$ cat config.mk
export PLATFORM = asap7
export DESIGN_NAME = mem_access_ctrl
export DESIGN_NICKNAME = d
export VERILOG_FILES = /design/src/rtl/mem_access_ctrl.sv
export SDC_FILE = /design/constraint.sdc
export NUM_CORES = 1
export LEC_CHECK = 0
export BUFFER_PORTS_ARGS = -buffer_cell BUFx2_ASAP7_75t_R
export CAP_MARGIN = 5
export CORE_ASPECT_RATIO = 0.5
export CORE_UTILIZATION = 34
export CORNER = WC
export DETAILED_ROUTE_END_ITERATION = 12
export PLACE_DENSITY = 0.58
export REMOVE_ABC_BUFFERS = 1
export SLEW_MARGIN = 20
export SYNTH_ARGS = -nofsm -noshare
export SYNTH_HDL_FRONTEND = slang
export SYNTH_SLANG_ARGS = --single-unit
$ cat constraint.sdc
# times in ps, capacitances in fF
create_clock -name clk -period 750 [get_ports clk]
set_input_delay 0 -clock clk [delete_from_list [all_inputs] [get_ports clk]]
set_output_delay 0 -clock clk [all_outputs]
set_load 1 [all_outputs]
$ cat src/rtl/mem_access_ctrl.sv
// mem_access_ctrl: MIPS32 memory-stage data access controller driving a byte-enabled synchronous RAM.
// Stores complete in one cycle; loads stall for RAM_LAT+1 cycles; bad accesses raise a one-cycle addr_err.
module mem_access_ctrl #(
    parameter int PADDR_W = 11,
    parameter int RAM_LAT = 1
) (
    input  logic               clk,
    input  logic               rst,
    input  logic               mem_read,
    input  logic               mem_write,
    input  logic [1:0]         mem_size,
    input  logic               mem_unsigned,
    input  logic [31:0]        wdata,
    input  logic [PADDR_W-1:0] pAddr,
    input  logic               iAddr,
    output logic               stall,
    output logic [31:0]        rdata,
    output logic               addr_err,
    output logic               err_store,
    output logic               ram_en,
    output logic               ram_we,
    output logic [3:0]         ram_be,
    output logic [PADDR_W-3:0] ram_addr,
    output logic [31:0]        ram_wdata,
    input  logic [31:0]        ram_rdata
);
    typedef enum logic [1:0] {IDLE, RD_WAIT, RD_DONE, ERR} state_t;

    state_t      state_q, state_d;
    logic [1:0]  cnt_q, cnt_d;
    logic [31:0] rdata_q, rdata_d;
    logic        addr_err_q, addr_err_d;
    logic        err_store_q, err_store_d;
    logic [1:0]  off;
    logic        req, bad;
    logic [7:0]  byte_v;
    logic [15:0] half_v;
    logic [31:0] load_v;

    always_comb begin
        off    = pAddr[1:0];
        req    = mem_read | mem_write;
        bad    = iAddr | (mem_size == 2'b11) | ((mem_size == 2'b01) & pAddr[0])
               | ((mem_size == 2'b10) & (off != 2'b00));
        byte_v = ram_rdata[{off, 3'b000} +: 8];
        half_v = ram_rdata[{off[1], 4'b0000} +: 16];
        load_v = mem_size == 2'b00 ? {{24{byte_v[7] & ~mem_unsigned}}, byte_v}
               : mem_size == 2'b01 ? {{16{half_v[15] & ~mem_unsigned}}, half_v}
               : ram_rdata;
        ram_be    = mem_size == 2'b00 ? 4'b0001 << off : mem_size == 2'b01 ? 4'b0011 << off : 4'b1111;
        ram_wdata = mem_size == 2'b00 ? {4{wdata[7:0]}} : mem_size == 2'b01 ? {2{wdata[15:0]}} : wdata;
        ram_addr  = pAddr[PADDR_W-1:2];
        state_d     = state_q;
        cnt_d       = cnt_q;
        rdata_d     = rdata_q;
        addr_err_d  = 1'b0;
        err_store_d = err_store_q;
        stall       = 1'b0;
        ram_en      = 1'b0;
        ram_we      = 1'b0;
        case (state_q)
            IDLE: if (req && !rst) begin
                if (bad) begin
                    stall       = 1'b1;
                    state_d     = ERR;
                    addr_err_d  = 1'b1;
                    err_store_d = mem_write;
                    rdata_d     = '0;
                end else if (mem_write) begin
                    ram_en = 1'b1;
                    ram_we = 1'b1;
                end else begin
                    ram_en  = 1'b1;
                    stall   = 1'b1;
                    cnt_d   = 2'(RAM_LAT - 1);
                    state_d = RD_WAIT;
                end
            end
            // Request inputs are held stable while stalled, so the live size/offset format the data.
            RD_WAIT: begin
                stall = 1'b1;
                if (cnt_q == 2'd0) begin
                    rdata_d = load_v;
                    state_d = RD_DONE;
                end else begin
                    cnt_d = cnt_q - 2'd1;
                end
            end
            default: state_d = IDLE;
        endcase
    end

    always_ff @(posedge clk or posedge rst) begin
        if (rst) begin
            state_q     <= IDLE;
            cnt_q       <= '0;
            rdata_q     <= '0;
            addr_err_q  <= 1'b0;
            err_store_q <= 1'b0;
        end else begin
            state_q     <= state_d;
            cnt_q       <= cnt_d;
            rdata_q     <= rdata_d;
            addr_err_q  <= addr_err_d;
            err_store_q <= err_store_d;
        end
    end

    assign rdata     = rdata_q;
    assign addr_err  = addr_err_q;
    assign err_store = err_store_q;
endmodule

# == After elaboration in Yosys (flattened, before gate mapping) ==
# Cells that the tools add are included.
# totals
ff_bits,38
input_bits,83
output_inout_bits,82
wordCells,75
# classes
n_addsub,1
eq_ne,11
shifts,4
n_mux,34
bitwise_logic,9
reduce_logical,11
# ops
cell,count
32-bit 2-to-1 mux,7
32-bit one-hot mux with 2 select lines,1
32-bit by 6-bit variable part select with 16-bit output,1
32-bit by 6-bit variable part select with 8-bit output,1
2-bit 2-to-1 mux,8
1-bit 2-to-1 mux,13
2-bit != test (second input constant),6
4-bit 2-to-1 mux,2
2-bit one-hot mux with 2 select lines,2
2-bit zero test,3
3-bit AND reduction,2
5-bit AND reduction,1
1-bit AND,4
2-bit by 1-bit equality test with 1-bit output (second input constant),2
2-bit equality test (second input constant),2
1-bit bitwise OR,4
4-bit AND reduction,1
2-bit nonzero test,2
1-bit by 2-bit << shifter with 4-bit output (first input constant),1
2-bit by 2-bit << shifter with 4-bit output (first input constant),1
3-bit != test (second input constant),1
1-bit one-hot mux with 2 select lines,1
2-bit by 1-bit subtractor with 2-bit output (second input constant),1
1-bit logical AND,1
other kinds (2),2

# == Depth between registers and ports, before layout ==
# Gate-level depths: netlist of the first run.
# logic_depth
word_depth,7
depth_mapped,8
depth_no_buf,6

# == Worst setup path after synthesis of the first run ==
# Ideal clock, no wire load.
# synth_timing
kind,register to register
from,register cnt_q[0]
to,"register rdata_q[16], in the netlist rdata[16]"
setup_ps,35.4
arrival_ps,364.2
required_ps,714.6
slack_ps,350.4
path_stages_with_launch,7
path_buffers,2
synth_period_minus_slack_ps,399.6
path_cell_list,DFFASRHQNx1 NAND2x1 OR3x1 BUFx6f NOR2x1 BUFx2 AO221x2
# synth_via
elab_chain_len,3
# synth_rtl
element,line_no,rtl
start: declaration,30,"logic [1:0] cnt_q, cnt_d;"
start signal: assignment,102,cnt_q <= cnt_d;
2-bit zero test,82,if (cnt_q == 2'd0) begin
2-bit != test (no source line),n/a,
4-bit AND reduction (no source line),n/a,
end signal: assignment,103,rdata_q <= rdata_d;
end: declaration,31,"logic [31:0] rdata_q, rdata_d;"
# No other way between the ends.
# A chain may end at the register's enable or synchronous reset.

# == Final worst setup path of the first run ==
# layout_timing
from,register cnt_q[0]
to,"register rdata_q[27], in the netlist rdata[27]"
# The elaborated chain is that of the path after synthesis.

==> results of run 1 <==
-- power groups by stage --
stage	registers, mW	logic [mW]	clock network (mW)
floorplan	0.0799	0.0742	0
global placement	0.0811	0.117	0
global route	0.0814	0.128	0.0325
CTS	0.0802	0.122	0.0309
detailed placement	0.0813	0.117	0
finish	0.0803	0.121	0.0307
-- stage by stage --
stage | worst slack (ps) | total power [mW]
floorplan | 305 | 0.154
global placement | 253 | 0.198
detailed placement | 249 | 0.198
CTS | 248 | 0.233
global route | 228 | 0.242
finish | 237 | 0.232
-- layer usage --
metal | vias to the layer above | GRT usage
M1 | 1597 | -
M2 | 2143 | 0.178
M3 | 299 | 0.161
M4 | 93 | 0.0521
M5 | 8 | 0.0286
M6 | 0 | 0.00318
M7 | - | 0
-- worst max-delay path by stage --
stage,startpoint,end,slack [ps]
CTS,cnt_q[0]$_DFFE_PP0P_,rdata[19]$_DFFE_PP0P_,248
global route,cnt_q[0]$_DFFE_PP0P_,rdata[27]$_DFFE_PP0P_,228
floorplan,cnt_q[0]$_DFFE_PP0P_,rdata[16]$_DFFE_PP0P_,305
global placement,cnt_q[0]$_DFFE_PP0P_,rdata[30]$_DFFE_PP0P_,253
detailed placement,cnt_q[0]$_DFFE_PP0P_,rdata[28]$_DFFE_PP0P_,249
finish,cnt_q[0]$_DFFE_PP0P_,rdata[27]$_DFFE_PP0P_,237
-- state kept, by name (all words and copies together), names as in the netlist --
signal	cells
state_q	2
addr_err	1
cnt_q	2
err_store	1
rdata	32
-- cell type report --
| class | count | area [um2] | area share |
|---|---|---|---|
| tie cells | 38 | 1.66 | 0.0283 |
| clock buffers | 6 | 0.685 | 0.0117 |
| repair buffers | 195 | 14.2 | 0.242 |
| inverters | 65 | 2.99 | 0.0509 |
| multi-input cells | 226 | 22.9 | 0.391 |
| well taps | 58 | 1.69 | 0.0288 |
| clock inverters | 2 | 0.146 | 0.00248 |
| flip-flops and latches | 38 | 14.4 | 0.245 |
-- cells in the final DEF, fill, tap and decap left out, types with 2 or more instances in the layout --
cell         synthesis  final
DFFASRHQNx1         38     38
AO21x1              55     55
OAI21x1              5      5
AO221x1              7      7
AOI21x1              3      3
AND3x1               3      3
OR4x1                4      4
AOI22x1              5      5
OA21x2               9      9
BUFx2               41    195
AO221x2             10     10
BUFx4                0      5
OR3x1               18     18
OR2x2                8      8
TIEHIx1              1     38
AO32x1               8      8
NAND2x1             10     10
OAI22x1              9      9
INVx3                0      2
AND2x2              40     40
INVx2                2      2
OA211x2             14     14
INVx1               61     61
NOR2x1              15     15
-- repair_timing --
item                                   CTS  global route
hold buffers                            47             0
endpoints found under the hold margin   49             0
setup endpoints to repair                0             0
-- logic make-up after synthesis --
kind of cell,after synthesis,share of synthesized area
AND/OR/NAND/NOR,101,0.204
flip-flops,38,0.325
AO/OA/AOI/OAI,125,0.313
other,1,0.000986
buffers and inverters,114,0.157
-- worst max-delay path, cell delays in order, from the launching register on --
cell and delay, ps:
DFFASRHQNx1 116, NAND2x1 38, OR3x1 107, OR3x1 65
AOI21x1 88, AO221x2 70
==> results_dict.tcl, run 1 <==
set metrics [dict create \
    synth_area_leaders "DFFASRHQNx1 (32%), AO21x1 (11%), AND2x2 (7.9%)" \
    pin_count 165 \
    gp_congestion 0.575 \
    async_reset_ff_frac 1.00 \
    r2r_start "cnt_q[0]$_DFFE_PP0P_" \
    seq_power_share 0.347 \
    route.m4.wl_um 189 \
    dieArea_um2 183 \
    ys_types 31 \
    netlist_top_cells_count "INVx1 (61), AO21x1 (55), BUFx2 (41), AND2x2 (40), DFFASRHQNx1 (38)" \
    max_freq_mhz 1950 \
    vias 4140 \
    wl_m3_um 550 \
    slew_viol_final 0 \
    hold_class "in -> out" \
    cts_tree "built" \
    port_buffers 146 \
    end_kind "register" \
    die_x_um 18.2 \
    rows 29 \
    first_pass_iters 4 \
    instances_no_fill 628 \
    synth_flop_cell "DFFASRHQNx1" \
    holdPathEnd "ram_addr[0]" \
    p_comb_frac 0.521 \
    reg2reg_to "rdata[27]$_DFFE_PP0P_" \
    cts_setup_buffers 0 \
    wire_per_inst_um 2.03 \
    initial_utilization 0.352 \
    ff2ff_setup_slack_ps 237 \
    ys_seq_area_frac 0.325 \
    placed_area_um2 54.5 \
    fin_util 0.466 \
    grt_pass1_vias 4147 \
    grt_pass1_wl_um 1990 \
    post-route-drc-count 0 \
    timing.hold.ws_ps 0.0284 \
    postLayoutCellArea_um2 58.7 \
    antenna_cells 0 \
    rsz0062_at_grt "false" \
    wl_m2_um 455 \
    areaGrowthSynthToFinish_pct 32.4 \
    clock_latency_ps 80 \
    ant_nets 0 \
    p_clk_frac 0.132 \
    finalHoldViolCount 0 \
    fin_crit_ps 513 \
    grt.overflow.total 0 \
    min_from "pAddr[2]" \
    status "finished clean" \
    tightest_slew_ps 233 \
    die_h_um 10.1 \
    skew_ps 3.54 \
    critPathRequiredTime_ps 804 \
    reg2reg_depth 5 \
    yosysTopAreaCell "DFFASRHQNx1" \
    period_share 0.684 \
    crit_arrival_ps 567 \
    p_int_mw 0.146 \
    fillerInstances 731 \
    netlist_instances 379 \
    ir_drop_uv 1260 \
    cts_max_path_buffers 2 \
    core_um2 126 \
    dp_hpwl_um 957 \
    via_per_inst 6.59 \
    htree_num_levels 2 \
    p_sw_frac 0.366 \
    postCtsResizedCells 0 \
    synth_area_um2 44.4 \
    path_clk_slew_ps 34 \
    dp_cells 573 \
    slew_headroom 0.273 \
    yosys.area.top_type_share 0.325 \
    setup_violations 0 \
    path_class "reg -> reg" \
    ys.warnings.count 1 \
    globalRouteTotalUtil 0.0859 \
    drt_iter0_drc 145 \
    wirelength_um 1270 \
    finalSetupTns_ps 0 \
    synth_area_per_cell_um2 0.117 \
    p_sw_mw 0.0849 \
    grt_max_degree 38 \
    yosysMostFrequentCell "INVx1" \
    drive_gt1_frac 0.509 \
    nets 652 \
    hold_path_depth 0 \
    cp-start-kind "register" \
    top_layer_used "M6" \
    ys_ff_latch 38 \
    p_leak_nw 606 \
    p_per_area_nw_per_um2 3950 \
    drv_cap 0 \
    cts_sinks 38 \
    cts-root-buf "BUFx4" \
    cts_buffers 5 \
    crit_fanout 16 \
]
Note: power is estimated with default switching activity, not from simulation.
==> run 2, diff against run 1 <==
- clock period: 750 -> 535 ps (I/O delays scaled with it)
==> results_dict.tcl, run 2 (same netlist as run 1, synthesis figures left out) <==
set metrics [dict create \
    status "finished clean" \
    hold_path_depth 0 \
    cts_buffers 5 \
    end_kind "register" \
    grt.overflow.total 0 \
    areaGrowthSynthToFinish_pct 33.6 \
    cts_sinks 38 \
    finalSetupTns_ps 0 \
    dp_hpwl_um 952 \
    wire_per_inst_um 2.02 \
    reg2reg_to "rdata[1]$_DFFE_PP0P_" \
    pin_count 165 \
    path_class "reg -> reg" \
    via_per_inst 6.63 \
    fin_util 0.470 \
    antenna_cells 0 \
    grt_pass1_wl_um 1990 \
    postCtsResizedCells 0 \
    port_buffers 146 \
    core_um2 126 \
    timing.hold.ws_ps 0.0284 \
    vias 4199 \
    path_clk_slew_ps 34 \
    initial_utilization 0.352 \
    final_common_cell "BUFx2" \
    die_h_um 10.1 \
    slew_viol_final 0 \
    cts-root-buf "BUFx4" \
    drt_iter0_drc 56 \
    skew_ps 4.60 \
    p_leak_nw 615 \
    cp-start-kind "register" \
    drive_gt1_frac 0.513 \
    finalHoldViolCount 0 \
    ant_nets 0 \
    dieArea_um2 183 \
    cts_setup_buffers 0 \
    reg2reg_depth 7 \
    slew_headroom 0.411 \
    cts_max_path_buffers 2 \
    r2r_start "state_q[0]$_DFFE_PP0P_" \
    gp_congestion 0.559 \
    nets 658 \
    crit_chain "INVx1 -> AO21x1 -> OAI22x1 -> NAND2x2 -> INVx4 -> OAI22x1 -> BUFx2" \
    holdPathEnd "ram_addr[0]" \
    p_per_area_nw_per_um2 5570 \
    min_from "pAddr[2]" \
    cts_tree "built" \
    critPathRequiredTime_ps 588 \
    crit_fanout 24 \
    htree_num_levels 2 \
    period_share 0.889 \
    crit_top_cell "OAI22x1" \
    slowest_delay_ps 136 \
    die_x_um 18.2 \
    critical-path-slowest-cell "DFFASRHQNx1" \
    tightest_slew_ps 188 \
    holdBufCountCts 49 \
    globalRouteTotalUtil 0.0860 \
    grt_max_degree 29 \
    drv_cap 0 \
    setup_violations 0 \
    crit_arrival_ps 529 \
    ir_drop_uv 1790 \
    max_freq_mhz 2100 \
    final_cell_mix "BUFx2 (201), INVx1 (61), AO21x1 (55), AND2x2 (40)" \
    fin_crit_ps 476 \
    clock_latency_ps 81 \
    hold_class "in -> out" \
    post-route-drc-count 0 \
    rows 29 \
    first_pass_iters 4 \
    largest_reg_flops 32 \
    ff2ff_setup_slack_ps 59 \
    wirelength_um 1280 \
    rsz0062_at_grt "false" \
    grt_pass1_vias 4142 \
]
## run 2: cell count changes in the layout (fill, tap and decap cells not counted), sizes merged
cell  previous run  this run
BUF            201       208
INV             67        65
## run 2: per-stage QoR
stage	instances	setup slack, ps	power [mW]	area, um2
floorplan	367	90.1	0.216	42.0
global placement	577	89.1	0.278	54.8
detailed placement	577	84.7	0.278	54.8
CTS	633	79.1	0.331	59.3
global route	633	56.3	0.344	59.3
finish	633	59.2	0.330	59.3
## run 2: metal layers
metal / vias up / global-route usage / wire (um)
M1: 1608 / - / -
M2: 2205 / 0.187 / 481
M7: - / 0 / 0
M6: 0 / 0.00318 / 3
M3: 289 / 0.161 / 557
M5: 8 / 0.0258 / 68
M4: 89 / 0.0461 / 169
## run 2: power breakdown
| part | switching (mW) | internal [mW] |
|---|---|---|
| logic | 0.0817 | 0.0877 |
| clock network | 0.0221 | 0.0254 |
| registers | 0.0139 | 0.0988 |
## run 2: cell type report
cell class	count	area, um2
fillers	724	66.7
multi-input cells	226	22.9
repair buffers	201	14.7
flip-flops and latches	38	14.4
inverters	65	2.99
well taps	58	1.69
tie cells	38	1.66
clock buffers	7	0.919
## run 2: worst max-delay path by stage
stage	start	slack (ps)	end
after CTS	state_q[0]$_DFFE_PP0P_	79	rdata[1]$_DFFE_PP0P_
after detailed placement	cnt_q[0]$_DFFE_PP0P_	85	rdata[28]$_DFFE_PP0P_
after floorplan	cnt_q[0]$_DFFE_PP0P_	90	rdata[16]$_DFFE_PP0P_
after global placement	cnt_q[0]$_DFFE_PP0P_	89	rdata[16]$_DFFE_PP0P_
final	state_q[0]$_DFFE_PP0P_	59	rdata[1]$_DFFE_PP0P_
after global routing	state_q[0]$_DFFE_PP0P_	56	rdata[1]$_DFFE_PP0P_
## run 2: critical path: cells and delay by family, from the launching register on
family,cells,cell delay [ps]
buf+inv,3,132
flops,1,136
compound gates,3,87
simple gates,1,75
==> run 3, diff against run 2 <==
- BUFFER_PORTS_ARGS: -buffer_cell BUFx2_ASAP7_75t_R -> -buffer_cell BUFx3_ASAP7_75t_R
==> results_dict.tcl, run 3 (same netlist as run 1, synthesis figures left out) <==
set metrics [dict create \
    rows 29 \
    end_kind "register" \
    placed_area_um2 56.7 \
    final_cell_mix "BUFx3 (146), INVx1 (61), BUFx2 (57), AO21x1 (55), AND2x2 (40)" \
    post-route-drc-count 0 \
    wirelength_um 1310 \
    dp_cells 575 \
    htree_num_levels 2 \
    finalSetupTns_ps 0 \
    r2r_start "cnt_q[0]$_DFFE_PP0P_" \
    cts-root-buf "BUFx4" \
    drt_iter0_drc 115 \
    globalRouteTotalUtil 0.0861 \
    instances_no_fill 635 \
    final_common_cell "BUFx3" \
    fillerInstances 733 \
    postLayoutCellArea_um2 61.4 \
    areaGrowthSynthToFinish_pct 38.4 \
    dp_hpwl_um 968 \
    skew_ps 5.07 \
    ir_drop_uv 2250 \
    drive_gt1_frac 0.515 \
    status "finished clean" \
    slew_viol_final 0 \
    path_class "reg -> reg" \
    hold_class "in -> out" \
    finalHoldViolCount 0 \
    reg2reg_to "rdata[28]$_DFFE_PP0P_" \
    critical-path-slowest-cell "DFFASRHQNx1" \
    cts_sinks 38 \
    p_leak_nw 693 \
    setup_ws_ps 60.6 \
    gp_congestion 0.566 \
    nets 660 \
    drv_cap 0 \
    grt_pass1_wl_um 1980 \
    fin_crit_ps 474 \
    wire_per_inst_um 2.06 \
    initial_utilization 0.352 \
    rsz0062_at_grt "false" \
    slowest_delay_ps 117 \
    slew_headroom 0.288 \
    fin_util 0.487 \
    critPathLaunch "cnt_q[0]$_DFFE_PP0P_" \
    reg2reg_depth 5 \
    cts_tree "built" \
    path_clk_slew_ps 36 \
    via_per_inst 6.57 \
    grt_pass1_vias 4134 \
    max_freq_mhz 2110 \
    first_pass_iters 4 \
    grt_max_degree 33 \
    tightest_slew_ps 228 \
    dieArea_um2 183 \
    grt.overflow.total 0 \
    cts_max_path_buffers 2 \
    cts_buffers 5 \
    crit_chain "NAND2x1 -> OR3x1 -> BUFx2 -> NOR2x1 -> AO221x2" \
    place_ws_ps 67.1 \
    port_buffers 146 \
    ff2ff_setup_slack_ps 61 \
    pin_count 165 \
    die_x_um 18.2 \
    clock_latency_ps 81 \
    cts_setup_buffers 0 \
    p_per_area_nw_per_um2 5520 \
    core_um2 126 \
    crit_arrival_ps 528 \
    largest_reg_flops 32 \
    critPathRequiredTime_ps 589 \
    crit_fanout 16 \
    holdBufCountCts 51 \
    cp-start-kind "register" \
    postCtsResizedCells 0 \
    die_h_um 10.1 \
    setup_violations 0 \
    crit_end "rdata[28]$_DFFE_PP0P_" \
    antenna_cells 0 \
    ant_nets 0 \
    vias 4169 \
    period_share 0.887 \
]
## run 3: power breakdown
part | internal, mW | switching [mW]
Combinational | 0.101 | 0.0827
Clock | 0.0188 | 0.0224
Sequential | 0.0987 | 0.0141
## run 3: worst min path at each step
stage | from | cells past startpoint | to
floorplan | pAddr[2] | 0 | ram_addr[0]
CTS | pAddr[2] | 0 | ram_addr[0]
finish | pAddr[2] | 0 | ram_addr[0]
detailed placement | pAddr[2] | 0 | ram_addr[0]
global placement | pAddr[2] | 0 | ram_addr[0]
global route | pAddr[6] | 0 | ram_addr[4]
## run 3: metrics by stage
step                      hold WS, ps  power (mW)
after floorplan                     0       0.216
after global placement         0.0379       0.293
after detailed placement       0.0379       0.293
after CTS                      0.0379       0.340
after global routing           0.0305       0.352
final                          0.0284       0.339
## run 3: metal layers
metal / share of wire / routed length (um) / GRT usage
M7: 0 / 0 / 0
M4: 0.15 / 192 / 0.0529
M2: 0.36 / 475 / 0.182
M5: 0.058 / 76 / 0.0292
M3: 0.43 / 561 / 0.157
M6: 0.0023 / 3 / 0.00318
## run 3: cell type report
cell class | count | area (um2) | area share
repair buffers | 203 | 16.9 | 0.276
well taps | 58 | 1.69 | 0.0276
multi-input cells | 226 | 22.9 | 0.374
clock inverters | 1 | 0.0729 | 0.00119
flip-flops and latches | 38 | 14.4 | 0.235
tie cells | 38 | 1.66 | 0.0271
clock buffers | 6 | 0.685 | 0.0112
inverters | 65 | 2.99 | 0.0487
## run 3: worst max-delay path, delay by kind of cell (launching register included)
family	cells	cell delay (ps)
simple gates	3	189
compound gates	1	82
flops	1	117
buf+inv	1	56
